`src/rtl/sar_search_sixteenbit_if.sv`:
```
// Search-engine <-> comparator bus: start request, comparator flags in,
// probe/status/result out. master = search engine, slave = comparator/host side.
interface sar_search_sixteenbit_if #(parameter int WIDTH = 16);
  logic             start;
  logic             cmp_gt;
  logic             cmp_lt;
  logic             cmp_eq;
  logic [WIDTH-1:0] probe;
  logic             busy;
  logic             done;
  logic [WIDTH-1:0] result;
  logic [4:0]       iters;
  logic             err;

  modport master (
    input  start, cmp_gt, cmp_lt, cmp_eq,
    output probe, busy, done, result, iters, err
  );

  modport slave (
    output start, cmp_gt, cmp_lt, cmp_eq,
    input  probe, busy, done, result, iters, err
  );
endinterface

```
`src/rtl/sar_search_sixteenbit.sv`:
```
// MSB-first successive-approximation search against an external magnitude
// comparator holding the target; one compare per cycle, done pulse on exit.
module sar_search_sixteenbit #(
  parameter int WIDTH = 16
) (
  input logic                    clk,
  input logic                    rst_n,
  sar_search_sixteenbit_if.master bus
);
  localparam int KW = (WIDTH > 1) ? $clog2(WIDTH) : 1;
  localparam logic [KW-1:0] K_TOP = KW'(WIDTH - 1);
  localparam logic [KW-1:0] K_ONE = KW'(1);

  typedef enum logic [1:0] {S_IDLE, S_SEARCH, S_DONE} state_t;

  state_t           state_q, state_d;
  logic [WIDTH-1:0] probe_q, probe_d;
  logic [WIDTH-1:0] result_q, result_d;
  logic [KW-1:0]    k_q, k_d;
  logic [4:0]       iters_q, iters_d;
  logic             err_q, err_d;
  logic             one_hot;

  assign one_hot = (({bus.cmp_gt, bus.cmp_lt, bus.cmp_eq} == 3'b100) ||
                    ({bus.cmp_gt, bus.cmp_lt, bus.cmp_eq} == 3'b010) ||
                    ({bus.cmp_gt, bus.cmp_lt, bus.cmp_eq} == 3'b001));

  always_ff @(posedge clk or negedge rst_n) begin
    if (!rst_n) begin
      state_q  <= S_IDLE;
      probe_q  <= '0;
      result_q <= '0;
      k_q      <= '0;
      iters_q  <= '0;
      err_q    <= 1'b0;
    end else begin
      state_q  <= state_d;
      probe_q  <= probe_d;
      result_q <= result_d;
      k_q      <= k_d;
      iters_q  <= iters_d;
      err_q    <= err_d;
    end
  end

  always_comb begin
    state_d  = state_q;
    probe_d  = probe_q;
    result_d = result_q;
    k_d      = k_q;
    iters_d  = iters_q;
    err_d    = err_q;
    case (state_q)
      S_IDLE: begin
        if (bus.start) begin
          state_d              = S_SEARCH;
          probe_d              = '0;
          probe_d[WIDTH-1]     = 1'b1;
          k_d                  = K_TOP;
          iters_d              = '0;
          err_d                = 1'b0;
        end
      end
      S_SEARCH: begin
        iters_d = iters_q + 5'd1;
        state_d = S_DONE;
        if (!one_hot) begin
          err_d    = 1'b1;
          result_d = probe_q;
        end else if (bus.cmp_eq) begin
          result_d = probe_q;
        end else if (k_q == '0) begin
          // gt on the last trial bit means the comparator contradicted itself
          result_d = probe_q;
          if (bus.cmp_lt) result_d[0] = 1'b0;
          else            err_d       = 1'b1;
        end else begin
          state_d = S_SEARCH;
          if (bus.cmp_lt) probe_d[k_q] = 1'b0;
          probe_d[k_q - K_ONE] = 1'b1;
          k_d = k_q - K_ONE;
        end
      end
      S_DONE:  state_d = S_IDLE;
      default: state_d = S_IDLE;
    endcase
  end

  assign bus.probe  = probe_q;
  assign bus.busy   = (state_q == S_SEARCH);
  assign bus.done   = (state_q == S_DONE);
  assign bus.result = result_q;
  assign bus.iters  = iters_q;
  assign bus.err    = err_q;
endmodule

```
`src/flat_wrapper.sv`:
```
// flat-port wrapper written by rule: the top's interface ports become plain ports
module sar_search_sixteenbit_flat 
#(
  parameter int WIDTH = 16
)
  (clk, rst_n, bus_start, bus_cmp_gt, bus_cmp_lt, bus_cmp_eq, bus_probe, bus_busy, bus_done, bus_result, bus_iters, bus_err);
  sar_search_sixteenbit_if #(.WIDTH(WIDTH)) bus_i ();
  input logic clk;
  input logic rst_n;
  input wire logic [$bits(bus_i.start)-1:0] bus_start;
  input wire logic [$bits(bus_i.cmp_gt)-1:0] bus_cmp_gt;
  input wire logic [$bits(bus_i.cmp_lt)-1:0] bus_cmp_lt;
  input wire logic [$bits(bus_i.cmp_eq)-1:0] bus_cmp_eq;
  output wire logic [$bits(bus_i.probe)-1:0] bus_probe;
  output wire logic [$bits(bus_i.busy)-1:0] bus_busy;
  output wire logic [$bits(bus_i.done)-1:0] bus_done;
  output wire logic [$bits(bus_i.result)-1:0] bus_result;
  output wire logic [$bits(bus_i.iters)-1:0] bus_iters;
  output wire logic [$bits(bus_i.err)-1:0] bus_err;
  assign bus_i.start = bus_start;
  assign bus_i.cmp_gt = bus_cmp_gt;
  assign bus_i.cmp_lt = bus_cmp_lt;
  assign bus_i.cmp_eq = bus_cmp_eq;
  assign bus_probe = bus_i.probe;
  assign bus_busy = bus_i.busy;
  assign bus_done = bus_i.done;
  assign bus_result = bus_i.result;
  assign bus_iters = bus_i.iters;
  assign bus_err = bus_i.err;
  sar_search_sixteenbit #(.WIDTH(WIDTH)) u_core (.clk(clk), .rst_n(rst_n), .bus(bus_i));
endmodule
```
`config.mk`:
```
export PLATFORM = ihp-sg13g2
export DESIGN_NAME = sar_search_sixteenbit_flat
export DESIGN_NICKNAME = d
export VERILOG_FILES = /design/src/rtl/sar_search_sixteenbit_if.sv /design/src/rtl/sar_search_sixteenbit.sv /design/src/flat_wrapper.sv
export SDC_FILE = /design/constraint.sdc
export NUM_CORES = 1
export LEC_CHECK = 0
export ABC_AREA = 1
export BUFFER_PORTS_ARGS = -buffer_cell sg13g2_buf_4
export CAP_MARGIN = 5
export CORE_MARGIN = 35
export CORE_UTILIZATION = 50
export DETAILED_ROUTE_END_ITERATION = 8
export HOLD_SLACK_MARGIN = 0.1
export PLACE_DENSITY = 0.71
export SLEW_MARGIN = 10
export SYNTH_ARGS = -nofsm -noshare
export SYNTH_HDL_FRONTEND = slang
export SYNTH_SLANG_ARGS = --single-unit
```
`constraint.sdc`:
```
create_clock -name clk -period 1.4 [get_ports clk]
set_clock_uncertainty 0.2 [all_clocks]
set_input_delay 0.14 -clock clk [delete_from_list [all_inputs] [get_ports clk]]
set_output_delay 0.14 -clock clk [all_outputs]
set_load 0.05 [all_outputs]
```
==> summary.md, run 1 <==
| Metric | Value |
|---|---|
| Proportion of power drawn by flip-flops and latches | `52.7%` |
| Endpoints failing setup | `0` |
| Instance count after placement with tap cells included | `356` |
| Fraction of Metal4 tracks used by global routing | `0%` |
| Gate family responsible for the most delay along the worst path | `buffers and inverters` |
| Relative slew margins | `86.1%` |
| Placeable core area | `8010 sq um` |
| Combinational Power Share | `34.6%` |
| GR Overflow Total | `0` |
| Sequential area share after synthesis | `50.6%` |
| Total buffers and inverters traversed by the critical path | `5` |
| Post-Syn Area per Cell | `14.3 sq um` |
| Critical Path, Cell by Cell | `dlygate4sd3_1 -> buf_4 -> inv_1 -> nor3_1 -> inv_1 -> buf_1 -> nand3_1 -> nand2_1` |
| Complex-gate fraction of the synthesized area | `2.47%` |
| Fraction of final layout cells with drive strength greater than 1 | `22.7%` |
| Post-synthesis cell type count | `22` |
| Post-detailed-route wirelength per cell | `23.5 um` |
| Total clock sinks | `44` |
| First-pass DRT Iterations | `4` |
| Filler cell count | `413` |
| Path type of the worst min-delay path | `flop to flop` |
| Critical path start-end classification | `input pin to flop` |
| Startpoint types | `input pin` |
| Syn_nets | `303` |
| Worst-case vdd ir drop | `0.0180 V` |
| DIE AREA | `26,300 sq um` |
| Biggest cell delay along the critical path | `360 ps` |
| Number of global-route vias before repair | `2,133` |
| Final-report max-slew violation count | `0` |
| Clock power share | `12.6%` |
| Antenna-violating nets left | `0` |
| Horizontal extent of the die | `162 um` |
| Final core utilization | `66.9%` |
| Initial Util | `53.1%` |
| Peak clock frequency supported by timing | `0.754 GHz` |
| Yosys Warn Count | `1` |
| Number of tap cells inserted | `0` |
| Maxcap violations | `0` |
| Maximum root-to-sink buffer count | `2` |
| Switching power | `1400 uW` |
| Required time at the worst-slack endpoint | `1310 ps` |
| Pins over their fanout limit | `0` |
| Top-Level Pins | `46` |
| Crit path capture type | `flop` |
| #FFs+latches synth | `44` |
| Run status | `completed` |
| Hold slack | `95.7 ps` |
| Number of antenna violations at the first check in global routing | `0` |
| Final RePlAce weighted congestion | `0.480` |
| Number of hold-slack violations in the final timing report | `0` |
| Antenna diode count | `0` |
| Count of nets after finishing | `387` |
| Static leakage | `0.201 uW` |
| Most used routing layer in global routing | `Metal2` |
| Setup repair after global routing missed its margin | `no` |
| Area growth from synthesis to layout | `25.9%` |
| Biggest fanout along the worst timing path | `8` |
| Setup TNS | `0 ps` |
| Total chip power | `4210 uW` |
| Net switching share of the total power | `33.3%` |
| Pin count of the biggest net entering global routing | `9` |
| Metal2 global-route usage | `11.1%` |
| Internal Power | `2810 uW` |
| Insertion delay of the later-clocked pin in the worst-skew pair | `230 ps` |
| Combinational family with the most area after synthesis | `simple AND/OR/NAND/NOR gates` |
| Arrival time reported for the critical path endpoint | `1240 ps` |
| Post-Syn Instances | `297` |
| Total Routed Length | `8990 um` |
| CP dominant cell by count | `sg13g2_inv_1` |
| Cell Pwr Density | `786 nW/um^2` |
| Number of vias per cell after detailed routing | `5.56` |
| Basic-gate share of the synthesized area counting and, or, nand and nor cells | `40.1%` |
| Clock slew at the register clock pins of the worst setup and hold paths | `50 ps` |
| Die Y | `162 um` |
| GR Util Metal3 | `7.77%` |
| Multiplexer share of the synthesized area | `0%` |
| Post-detail-place hpwl | `7130 um` |
| Worst-Margin Slew | `349 ps` |
| Summed instance area of the synthesized netlist | `4260 sq um` |
| Fin crit share | `94.8%` |
| Minimum clock period after layout | `1330 ps` |
| Standard-cell row count | `23` |
| CTS Buf Count | `9` |
| Root buffer selected by CTS | `sg13g2_buf_4` |
| Global router's overall resource usage | `4.64%` |
| Fraction of synthesized cell area in xor and xnor cells | `1.02%` |
| Remaining DRCs | `0` |
| Number of input and output port buffers inserted | `45` |
| Number of design-rule violations left by the first detailed-router iteration | `160` |
| H-Tree Level Count | `3` |
| Via count of the routed design | `2,131` |
| Global-route wire length before repair | `13,700 um` |
| Worst path slowest cell | `sg13g2_dlygate4sd3_1` |
| Final non-filler cell total | `383` |
| Clock tree from TritonCTS | `done` |
[worst reg2reg max path: cells and delay by family, from the launching register on]
family / cells / stage delay, ps
flops: 1 / 240
simple gates: 6 / 590
buf+inv: 1 / 150
[flip-flops by register name, indices dropped and copies added, names as in the netlist]
name	flops
u_core.bus.probe	16
u_core.bus.result	16
u_core.bus.iters	5
u_core.k_q	4
u_core.state_q	2
u_core.bus.err	1
[cell usage in the layout, fill, tap and decap left out]
cell type	count
sg13g2_buf_1	23
sg13g2_nand3b_1	1
sg13g2_nand2_2	20
sg13g2_xor2_1	1
sg13g2_inv_1	19
sg13g2_dlygate4sd3_1	12
sg13g2_nand3_1	52
sg13g2_nor2_2	3
sg13g2_dfrbpq_1	44
sg13g2_inv_2	3
sg13g2_nor2b_1	3
sg13g2_buf_2	4
sg13g2_nor2_1	13
sg13g2_xnor2_1	2
sg13g2_a21oi_1	6
sg13g2_nor3_1	3
sg13g2_o21ai_1	4
sg13g2_buf_8	1
sg13g2_buf_4	55
sg13g2_and2_1	1
sg13g2_nand2b_1	2
sg13g2_a21oi_2	1
sg13g2_nand2_1	110
[power groups by stage]
stage	registers, uW	logic [uW]	clock network [uW]
global route	2240	1590	588
global placement	2240	1420	0
CTS	2220	1480	542
floorplan	2510	643	0
finish	2220	1460	532
detailed placement	2250	1420	0
[final cells by class]
cell class	count	area (sq um)	share of cell area, %
clock buffers	9	131	2.44
clock inverters	4	21.8	0.406
inverters	18	103	1.93
multi-input cells	222	1860	34.7
flip-flops and latches	44	2160	40.2
repair buffers	86	1090	20.3
[kinds of logic after synthesis]
| logic type | count (synthesis) |
|---|---|
| AO/OA/AOI/OAI | 11 |
| XOR/XNOR | 3 |
| flip-flops | 44 |
| AND/OR/NAND/NOR | 208 |
| buffers and inverters | 31 |
[synth_stat cells]
cell type        instances  area (sq um)
sg13g2_a21oi_2           1          14.5
sg13g2_o21ai_1           4          36.3
sg13g2_buf_1             4          29.0
sg13g2_inv_1            15          81.6
sg13g2_nand2_1         110           798
sg13g2_nor2_1           14           102
sg13g2_buf_8             2          47.2
sg13g2_xnor2_1           2          29.0
sg13g2_dfrbpq_1         44          2160
sg13g2_nand3b_1          1          12.7
sg13g2_buf_2             6          54.4
sg13g2_a21oi_1           6          54.4
sg13g2_and2_1            1          9.07
sg13g2_nor2b_1           3          27.2
sg13g2_nand3_1          52           472
sg13g2_buf_4             1          14.5
sg13g2_nor2_2            2          21.8
sg13g2_nand2b_1          2          18.1
sg13g2_inv_2             3          21.8
sg13g2_nand2_2          20           218
sg13g2_xor2_1            1          14.5
sg13g2_nor3_1            3          27.2
[repair_timing]
item,in CTS,in global routing
pin swaps,0,1
setup buffers,0,2
resized for setup,2,1
hold endpoints to repair,20,0
hold buffers,12,0
setup endpoints to repair,1,13
[worst paths after layout]
check	slack (ps)	end	depth (start not counted)	startpoint
worst max-delay path	70	u_core.bus.probe[6]	8	bus_start
worst max register to register	120	u_core.bus.result[13]	7	u_core.k_q[2]
worst min register to register	100	u_core.bus.result[7]	2	u_core.bus.result[7]
max in group asynchronous	360	u_core.k_q[1]	4	rst_n
worst min-delay path	100	u_core.bus.result[7]	2	u_core.bus.result[7]
min in group asynchronous	300	u_core.bus.probe[8]	2	rst_n
[stage by stage]
step / instance area, sq um / setup WS, ps
floorplan: 4260 / 157
global placement: 4990 / 68.2
detailed placement: 4990 / 76.3
CTS: 5340 / 51.0
global route: 5360 / 6.49
finish: 5360 / 72.9
[routing by layer]
| layer | part of all wire (%) | vias to the layer above | routed length (um) |
|---|---|---|---|
| Metal1 | - | 1144 | - |
| Metal2 | 53 | 966 | 4740 |
| Metal3 | 46 | 21 | 4140 |
| Metal4 | 1.1 | 0 | 102 |
| Metal5 | 0 | - | 0 |
No activity file was read; power rests on OpenSTA's default activity.
==> run 2, diff against run 1 <==
--- a/config.mk
+++ b/config.mk
@@ -5,7 +5,7 @@
 export SDC_FILE = /design/constraint.sdc
 export NUM_CORES = 1
 export LEC_CHECK = 0
-export ABC_AREA = 1
+export ABC_AREA = 0
 export BUFFER_PORTS_ARGS = -buffer_cell sg13g2_buf_4
 export CAP_MARGIN = 5
 export CORE_MARGIN = 35
==> summary.md, run 2 <==
| Metric | Value |
|---|---|
| Run status | `completed` |
| Total buffers and inverters traversed by the critical path | `4 (-1)` |
| Clock slew at the register clock pins of the worst setup and hold paths | `40 ps (about the same)` |
| Fin crit share | `96.9% (+2.1 points)` |
| Antenna-violating nets left | `0 (unchanged)` |
| Global router's overall resource usage | `4.60% (-0.046 points)` |
| Critical R2R Capture | `u_core.k_q[1]` |
| Area share of the leading cell type in the synthesized netlist | `52.3% (+1.7 points)` |
| Post-detail-place hpwl | `6950 um (-2.4%)` |
| Worst-Margin Slew | `272 ps (-76.1 ps)` |
| Worst setup timing slack at the placement stage | `50.7 ps (-25.7 ps)` |
| Relative slew margins | `89.1% (+3.0 points)` |
| Worst reg-to-reg setup slack | `50 ps (-70 ps)` |
| Number of hold-slack violations in the final timing report | `0 (unchanged)` |
| Critical path start-end classification | `input pin to flop` |
| Global-route wire length before repair | `13,500 um (-1.8%)` |
| Clock tree from TritonCTS | `done` |
| Endpoints failing setup | `0 (unchanged)` |
| Total Routed Length | `8600 um (-4.4%)` |
| Pin count of the biggest net entering global routing | `9 (unchanged)` |
| Number of design-rule violations left by the first detailed-router iteration | `111 (-31%)` |
| Most common flop cell mapped by yosys | `sg13g2_dfrbpq_1` |
| Horizontal extent of the die | `161 um (-0.93%)` |
| Setup repair after global routing missed its margin | `yes` |
| #FFs+latches synth | `44 (unchanged)` |
| Number of vias per cell after detailed routing | `6.01 (+8.1%)` |
| Gate family responsible for the most delay along the worst path | `buffers and inverters` |
| Worst setup startpoint | `bus_cmp_eq` |
| Yosys Warn Count | `1 (unchanged)` |
| DIE AREA | `25,900 sq um (-1.8%)` |
| Post-synthesis cell type count | `30 (+36%)` |
| Fraction of final layout cells with drive strength greater than 1 | `21.0% (-1.7 points)` |
| Biggest cell delay along the critical path | `350 ps (about the same)` |
| Leading post-synthesis cells by cell area | `sg13g2_dfrbpq_1, sg13g2_mux2_1, sg13g2_nand3_1, sg13g2_o21ai_1, sg13g2_inv_1` |
| Crit path capture type | `flop` |
| Post-Syn Area per Cell | `17.8 sq um (+24%)` |
| Critical Path, Cell by Cell | `dlygate4sd3_1 -> buf_4 -> buf_1 -> nor3_1 -> nor2_2 -> buf_2 -> mux2_1` |
| Die Y | `161 um (-0.93%)` |
| Syn_nets | `237 (-22%)` |
| Number of tap cells inserted | `0 (unchanged)` |
| Worst-case vdd ir drop | `0.00815 V (-55%)` |
| Hold slack | `119 ps (+22.9 ps)` |
| Number of cells on the critical path | `7 (-1)` |
| Final RePlAce weighted congestion | `0.488 (+1.7%)` |
| GR Overflow Total | `0 (unchanged)` |
| Summed instance area of the synthesized netlist | `4120 sq um (-3.2%)` |
| Post-Syn Instances | `231 (-22%)` |
| Source of the worst register-to-register timing path | `u_core.k_q[1]` |
| Cell Pwr Density | `677 nW/um^2 (-14%)` |
| Number of antenna violations at the first check in global routing | `0 (unchanged)` |
| Static leakage | `0.204 uW (+1.5%)` |
| Number of input and output port buffers inserted | `45 (unchanged)` |
| Final-report max-slew violation count | `0 (unchanged)` |
| Most common cell in the synthesized netlist | `sg13g2_dfrbpq_1` |
| Maximum root-to-sink buffer count | `2 (unchanged)` |
| H-Tree Level Count | `3 (unchanged)` |
| Total clock sinks | `44 (unchanged)` |
| Startpoint types | `input pin` |
| Placeable core area | `7890 sq um (-1.6%)` |
| Sequential area share after synthesis | `52.3% (+1.7 points)` |
| Worst path slowest cell | `sg13g2_dlygate4sd3_1` |
| Initial Util | `52.2% (-0.90 points)` |
| Worst r2r path cells | `6 (-1)` |
| Commonest cells post-synth | `sg13g2_dfrbpq_1, sg13g2_nand3_1, sg13g2_mux2_1` |
| Worst setup endpoint | `u_core.bus.result[11]` |
| Commonest non-fill, non-tap cell in the layout | `sg13g2_buf_4` |
| Peak clock frequency supported by timing | `0.737 GHz (-2.1%)` |
| Area growth from synthesis to layout | `24.7%` |
| Count of nets after finishing | `323 (-17%)` |
| Minimum clock period after layout | `1360 ps (+28.9 ps)` |
| Arrival time reported for the critical path endpoint | `1260 ps (+20 ps)` |
| Number of global-route vias before repair | `2,009 (-5.8%)` |
| Standard-cell row count | `23 (unchanged)` |
| Highest-count cells in the layout ignoring fill and taps | `sg13g2_buf_4, sg13g2_dfrbpq_1, sg13g2_buf_1` |
| Root buffer selected by CTS | `sg13g2_buf_4` |
| Worst path setup slack after routing | `44.0 ps (-28.9 ps)` |
| Required time at the worst-slack endpoint | `1310 ps (about the same)` |
| Path type of the worst min-delay path | `input pin to flop` |
| Filler cell count | `407 (-1.5%)` |
| Remaining DRCs | `0 (unchanged)` |
| Antenna diode count | `0 (unchanged)` |
| Post-detailed-route wirelength per cell | `26.9 um (+15%)` |
| Synth area leader | `sg13g2_dfrbpq_1` |
| Top-Level Pins | `46 (unchanged)` |
| Biggest fanout along the worst timing path | `6 (-2)` |
| Insertion delay of the later-clocked pin in the worst-skew pair | `220 ps (about the same)` |
| First-pass DRT Iterations | `4 (unchanged)` |
| Via count of the routed design | `1,918 (-10%)` |
| Maxcap violations | `0 (unchanged)` |
| Pins over their fanout limit | `0 (unchanged)` |
| CTS Buf Count | `9 (unchanged)` |
-- run 2: cell count changes after synthesis, moves of 7 or more --
| cell | delta |
|---|---|
| sg13g2_nand2_1 | -98 |
| sg13g2_o21ai_1 | +17 |
| sg13g2_nand2b_1 | +7 |
| sg13g2_mux2_1 | +23 |
| sg13g2_nand2_2 | -20 |
| sg13g2_a22oi_1 | +7 |
| sg13g2_nand3_1 | -24 |
-- run 2: logic make-up (layout without fill, tap and decap cells) --
logic type,count (synthesis),count (layout),share of synthesized area [%]
AOI/OAI and AO/OA,41,41,9.81
xor gates and xnor gates,1,1,0.352
buffers and inverters,30,118,6.47
DFF,44,44,52.3
muxes,23,23,10.1
and+or+nand+nor,92,92,20.9
-- run 2: cell type report --
class | count | area (sq um) | share of cell area, %
clock inverter | 4 | 21.8 | 0.424
multi-input combinational | 157 | 1700 | 33.1
timing repair buffer | 89 | 1040 | 20.3
sequential | 44 | 2160 | 41.9
clock buffer | 9 | 131 | 2.54
inverter | 16 | 87.1 | 1.69
-- run 2: power by group --
group | internal (uW) | switching, uW
Clock | 244 | 263
Sequential | 1900 | 97.6
Combinational | 379 | 588
Total | 2530 | 949
-- run 2: routing by layer --
layer | routed length, um | vias to the layer above | global-route usage (%) | share of wire, %
Metal2 | 4270 | 860 | 10.5 | 50
Metal3 | 4130 | 33 | 7.97 | 48
Metal1 | - | 1025 | - | -
Metal4 | 199 | 0 | 0.136 | 2.3
Metal5 | 0 | - | 0 | 0
-- run 2: stage by stage --
stage	instances	util, %	instance area (sq um)	power [uW]	setup TNS [ps]
after floorplan	231	-	4130	2650	0
after global placement	300	62.0	4890	2960	0
after detailed placement	300	62.0	4890	2980	0
after CTS	318	64.9	5120	3500	0
after global routing	319	65.1	5140	3630	-32.8
final	319	65.1	5140	3480	0
-- run 2: tightest hold or removal path, stage by stage --
cell	delay, ps
sg13g2_buf_4	60
sg13g2_buf_1	110
sg13g2_a21oi_1	80
sg13g2_mux2_1	90
-- run 2: worst min-delay path by stage --
stage | cells after the start | to | startpoint
floorplan | 0 | u_core.bus.err | rst_n
global placement | 2 | u_core.bus.err | u_core.bus.err
detailed placement | 2 | u_core.bus.err | u_core.bus.err
CTS | 4 | u_core.bus.result[0] | bus_cmp_lt
global route | 4 | u_core.bus.result[0] | bus_cmp_lt
finish | 4 | u_core.bus.result[0] | bus_cmp_lt
-- run 2: what timing repair did --
item | 4_1_cts | 5_1_grt
gates resized for setup | 0 | 2
setup buffers | 0 | 1
endpoints found under the setup margin | 0 | 23
endpoints found under the hold margin | 16 | 0
hold buffers | 5 | 0
==> run 3, diff against run 2 <==
--- a/config.mk
+++ b/config.mk
@@ -11,8 +11,10 @@
 export CORE_MARGIN = 35
 export CORE_UTILIZATION = 50
 export DETAILED_ROUTE_END_ITERATION = 8
+export GPL_TIMING_DRIVEN = 0
 export HOLD_SLACK_MARGIN = 0.1
 export PLACE_DENSITY = 0.71
+export REMOVE_ABC_BUFFERS = 1
 export SLEW_MARGIN = 10
 export SYNTH_ARGS = -nofsm -noshare
 export SYNTH_HDL_FRONTEND = slang
==> summary.md, run 3 (same netlist as run 2, synthesis figures left out) <==
| Metric | Value |
|---|---|
| Number of antenna violations at the first check in global routing | `0 (unchanged)` |
| Biggest fanout along the worst timing path | `8 (+2)` |
| Post-route cell area | `5440 sq um (+5.8%)` |
| Pins over their fanout limit | `0 (unchanged)` |
| Antenna diode count | `0 (unchanged)` |
| Worst-Margin Slew | `486 ps (+214 ps)` |
| Total chip power | `3700 uW (+6.5%)` |
| Static leakage | `0.197 uW (-3.4%)` |
| Clock slew at the register clock pins of the worst setup and hold paths | `50 ps (about the same)` |
| Standard-cell row count | `23 (unchanged)` |
| Insertion delay of the later-clocked pin in the worst-skew pair | `230 ps (about the same)` |
| Antenna-violating nets left | `0 (unchanged)` |
| Path type of the worst min-delay path | `flop to flop` |
| CTS Buf Count | `9 (unchanged)` |
| DIE AREA | `25,900 sq um (unchanged)` |
| Fraction of final layout cells with drive strength greater than 1 | `24.2% (+3.2 points)` |
| Placed standard-cell area | `4780 sq um (-2.2%)` |
| Crit path capture type | `flop` |
| Maximum root-to-sink buffer count | `2 (unchanged)` |
| Fin crit share | `102% (+5.5 points)` |
| Required time at the worst-slack endpoint | `1290 ps (-20 ps)` |
| Worst path slowest cell | `sg13g2_nor4_2` |
| Final RePlAce weighted congestion | `0.503 (+3.0%)` |
| Endpoints failing setup | `4 (+4)` |
| Number of hold-slack violations in the final timing report | `0 (unchanged)` |
| Number of design-rule violations left by the first detailed-router iteration | `104 (-6.3%)` |
| Post-detail-place hpwl | `6610 um (-4.9%)` |
| Cell Pwr Density | `681 nW/um^2 (+0.65%)` |
| Root buffer selected by CTS | `sg13g2_buf_4` |
| Failing checks | `setup timing` |
| Maxcap violations | `0 (unchanged)` |
| Remaining DRCs | `0 (unchanged)` |
| Initial Util | `52.2% (unchanged)` |
| Critical path start-end classification | `flop to flop` |
| Critical Path, Cell by Cell | `buf_8 -> buf_16 -> nor4_2 -> or4_1 -> buf_8 -> buf_16 -> a22oi_1 -> o21ai_1` |
| Clock tree from TritonCTS | `done` |
| Via count of the routed design | `1,995 (+4.0%)` |
| Arrival time reported for the critical path endpoint | `1320 ps (+60 ps)` |
| Startpoint types | `flop` |
| Count of nets after finishing | `330 (+2.2%)` |
| GR Overflow Total | `0 (unchanged)` |
| Number of global-route vias before repair | `1,963 (-2.3%)` |
| Setup repair after global routing missed its margin | `yes` |
| Die Y | `161 um (unchanged)` |
| Placeable core area | `7890 sq um (unchanged)` |
| Global-route wire length before repair | `13,200 um (-2.3%)` |
| Worst-case vdd ir drop | `0.0167 V (+110%)` |
| Highest-count cells in the layout ignoring fill and taps | `sg13g2_buf_4, sg13g2_dfrbpq_1, sg13g2_buf_1` |
| Total clock sinks | `44 (unchanged)` |
| Area growth from synthesis to layout | `31.9%` |
| Worst path setup slack after routing | `-32.9 ps (-76.9 ps)` |
| Global router's overall resource usage | `4.54% (-0.053 points)` |
| Number of tap cells inserted | `0 (unchanged)` |
| First-pass DRT Iterations | `4 (unchanged)` |
| Peak clock frequency supported by timing | `0.698 GHz (-5.4%)` |
| Run status | `finished with violations` |
| Number of vias per cell after detailed routing | `6.12 (+1.8%)` |
| Final-report max-slew violation count | `0 (unchanged)` |
| Commonest non-fill, non-tap cell in the layout | `sg13g2_buf_4` |
| Horizontal extent of the die | `161 um (unchanged)` |
| Number of input and output port buffers inserted | `45 (unchanged)` |
| Total Routed Length | `9040 um (+5.1%)` |
| Relative slew margins | `80.6% (-8.5 points)` |
| Post-detailed-route wirelength per cell | `27.7 um (+2.9%)` |
| H-Tree Level Count | `3 (unchanged)` |
| Pin count of the biggest net entering global routing | `9 (unchanged)` |
| Biggest cell delay along the critical path | `210 ps (-140 ps)` |
| Minimum clock period after layout | `1430 ps (+76.9 ps)` |
| Top-Level Pins | `46 (unchanged)` |
==> run 3: cell type report <==
type                    count  area [sq um]
fillers                   366          2450
clock buffers               9           131
flip-flops and latches     44          2160
multi-input cells         157          1710
repair buffers             96          1330
inverters                  16          87.1
clock inverters             4          21.8
==> run 3: path summary, 6_finish.rpt <==
| path | start | to | slack, ps | cells past startpoint |
|---|---|---|---|---|
| setup / recovery | u_core.k_q[0] | u_core.bus.probe[0] | -30 | 8 |
| hold / removal | u_core.bus.probe[15] | u_core.bus.probe[15] | 110 | 2 |
| setup reg to reg | u_core.k_q[0] | u_core.bus.probe[0] | -30 | 8 |
| hold reg to reg | u_core.bus.probe[15] | u_core.bus.probe[15] | 110 | 2 |
| max in group asynchronous | rst_n | u_core.bus.result[4] | 460 | 4 |
| min in group asynchronous | rst_n | u_core.bus.probe[5] | 250 | 3 |
==> run 3: routing by layer <==
layer	share of wire (%)	GRT usage (%)	wire, um	vias up
Metal5	0	0	0	-
Metal3	48	8.05	4350	64
Metal4	3.6	0	328	0
Metal1	-	-	-	1031
Metal2	48	10.3	4360	900
==> run 3: power breakdown <==
part	internal [uW]	switching, uW
Clock	245	276
Combinational	550	629
Sequential	1910	93.8
Total	2700	999
==> run 3: worst max-delay path: cells and delay by family (launching register included) <==
family,cells,cell delay (ps)
compound gates,2,170
flops,1,200
buf+inv,4,320
simple gates,2,410
==> run 3: timing repair <==
item | CTS | global route
hold buffers | 5 | 0
endpoints found under the setup margin | 36 | 27
setup buffers | 8 | 14
pin swaps | 5 | 11
hold endpoints to repair | 18 | 0
gates resized for setup | 27 | 8
==> run 3: per-stage QoR <==
stage | cells | TNS, ps | util, % | hold WS, ps | setup WS [ps]
after floorplan | 217 | -1050 | - | 37.0 | -82.8
after detailed placement | 288 | -13810 | 60.6 | 85.9 | -660
after CTS | 313 | 0 | 66.0 | 117 | 2.60
after global routing | 326 | -1480 | 68.9 | 132 | -121
after global placement | 262 | -9120 | 58.2 | 103 | -331
final | 326 | -81.7 | 68.9 | 112 | -32.9
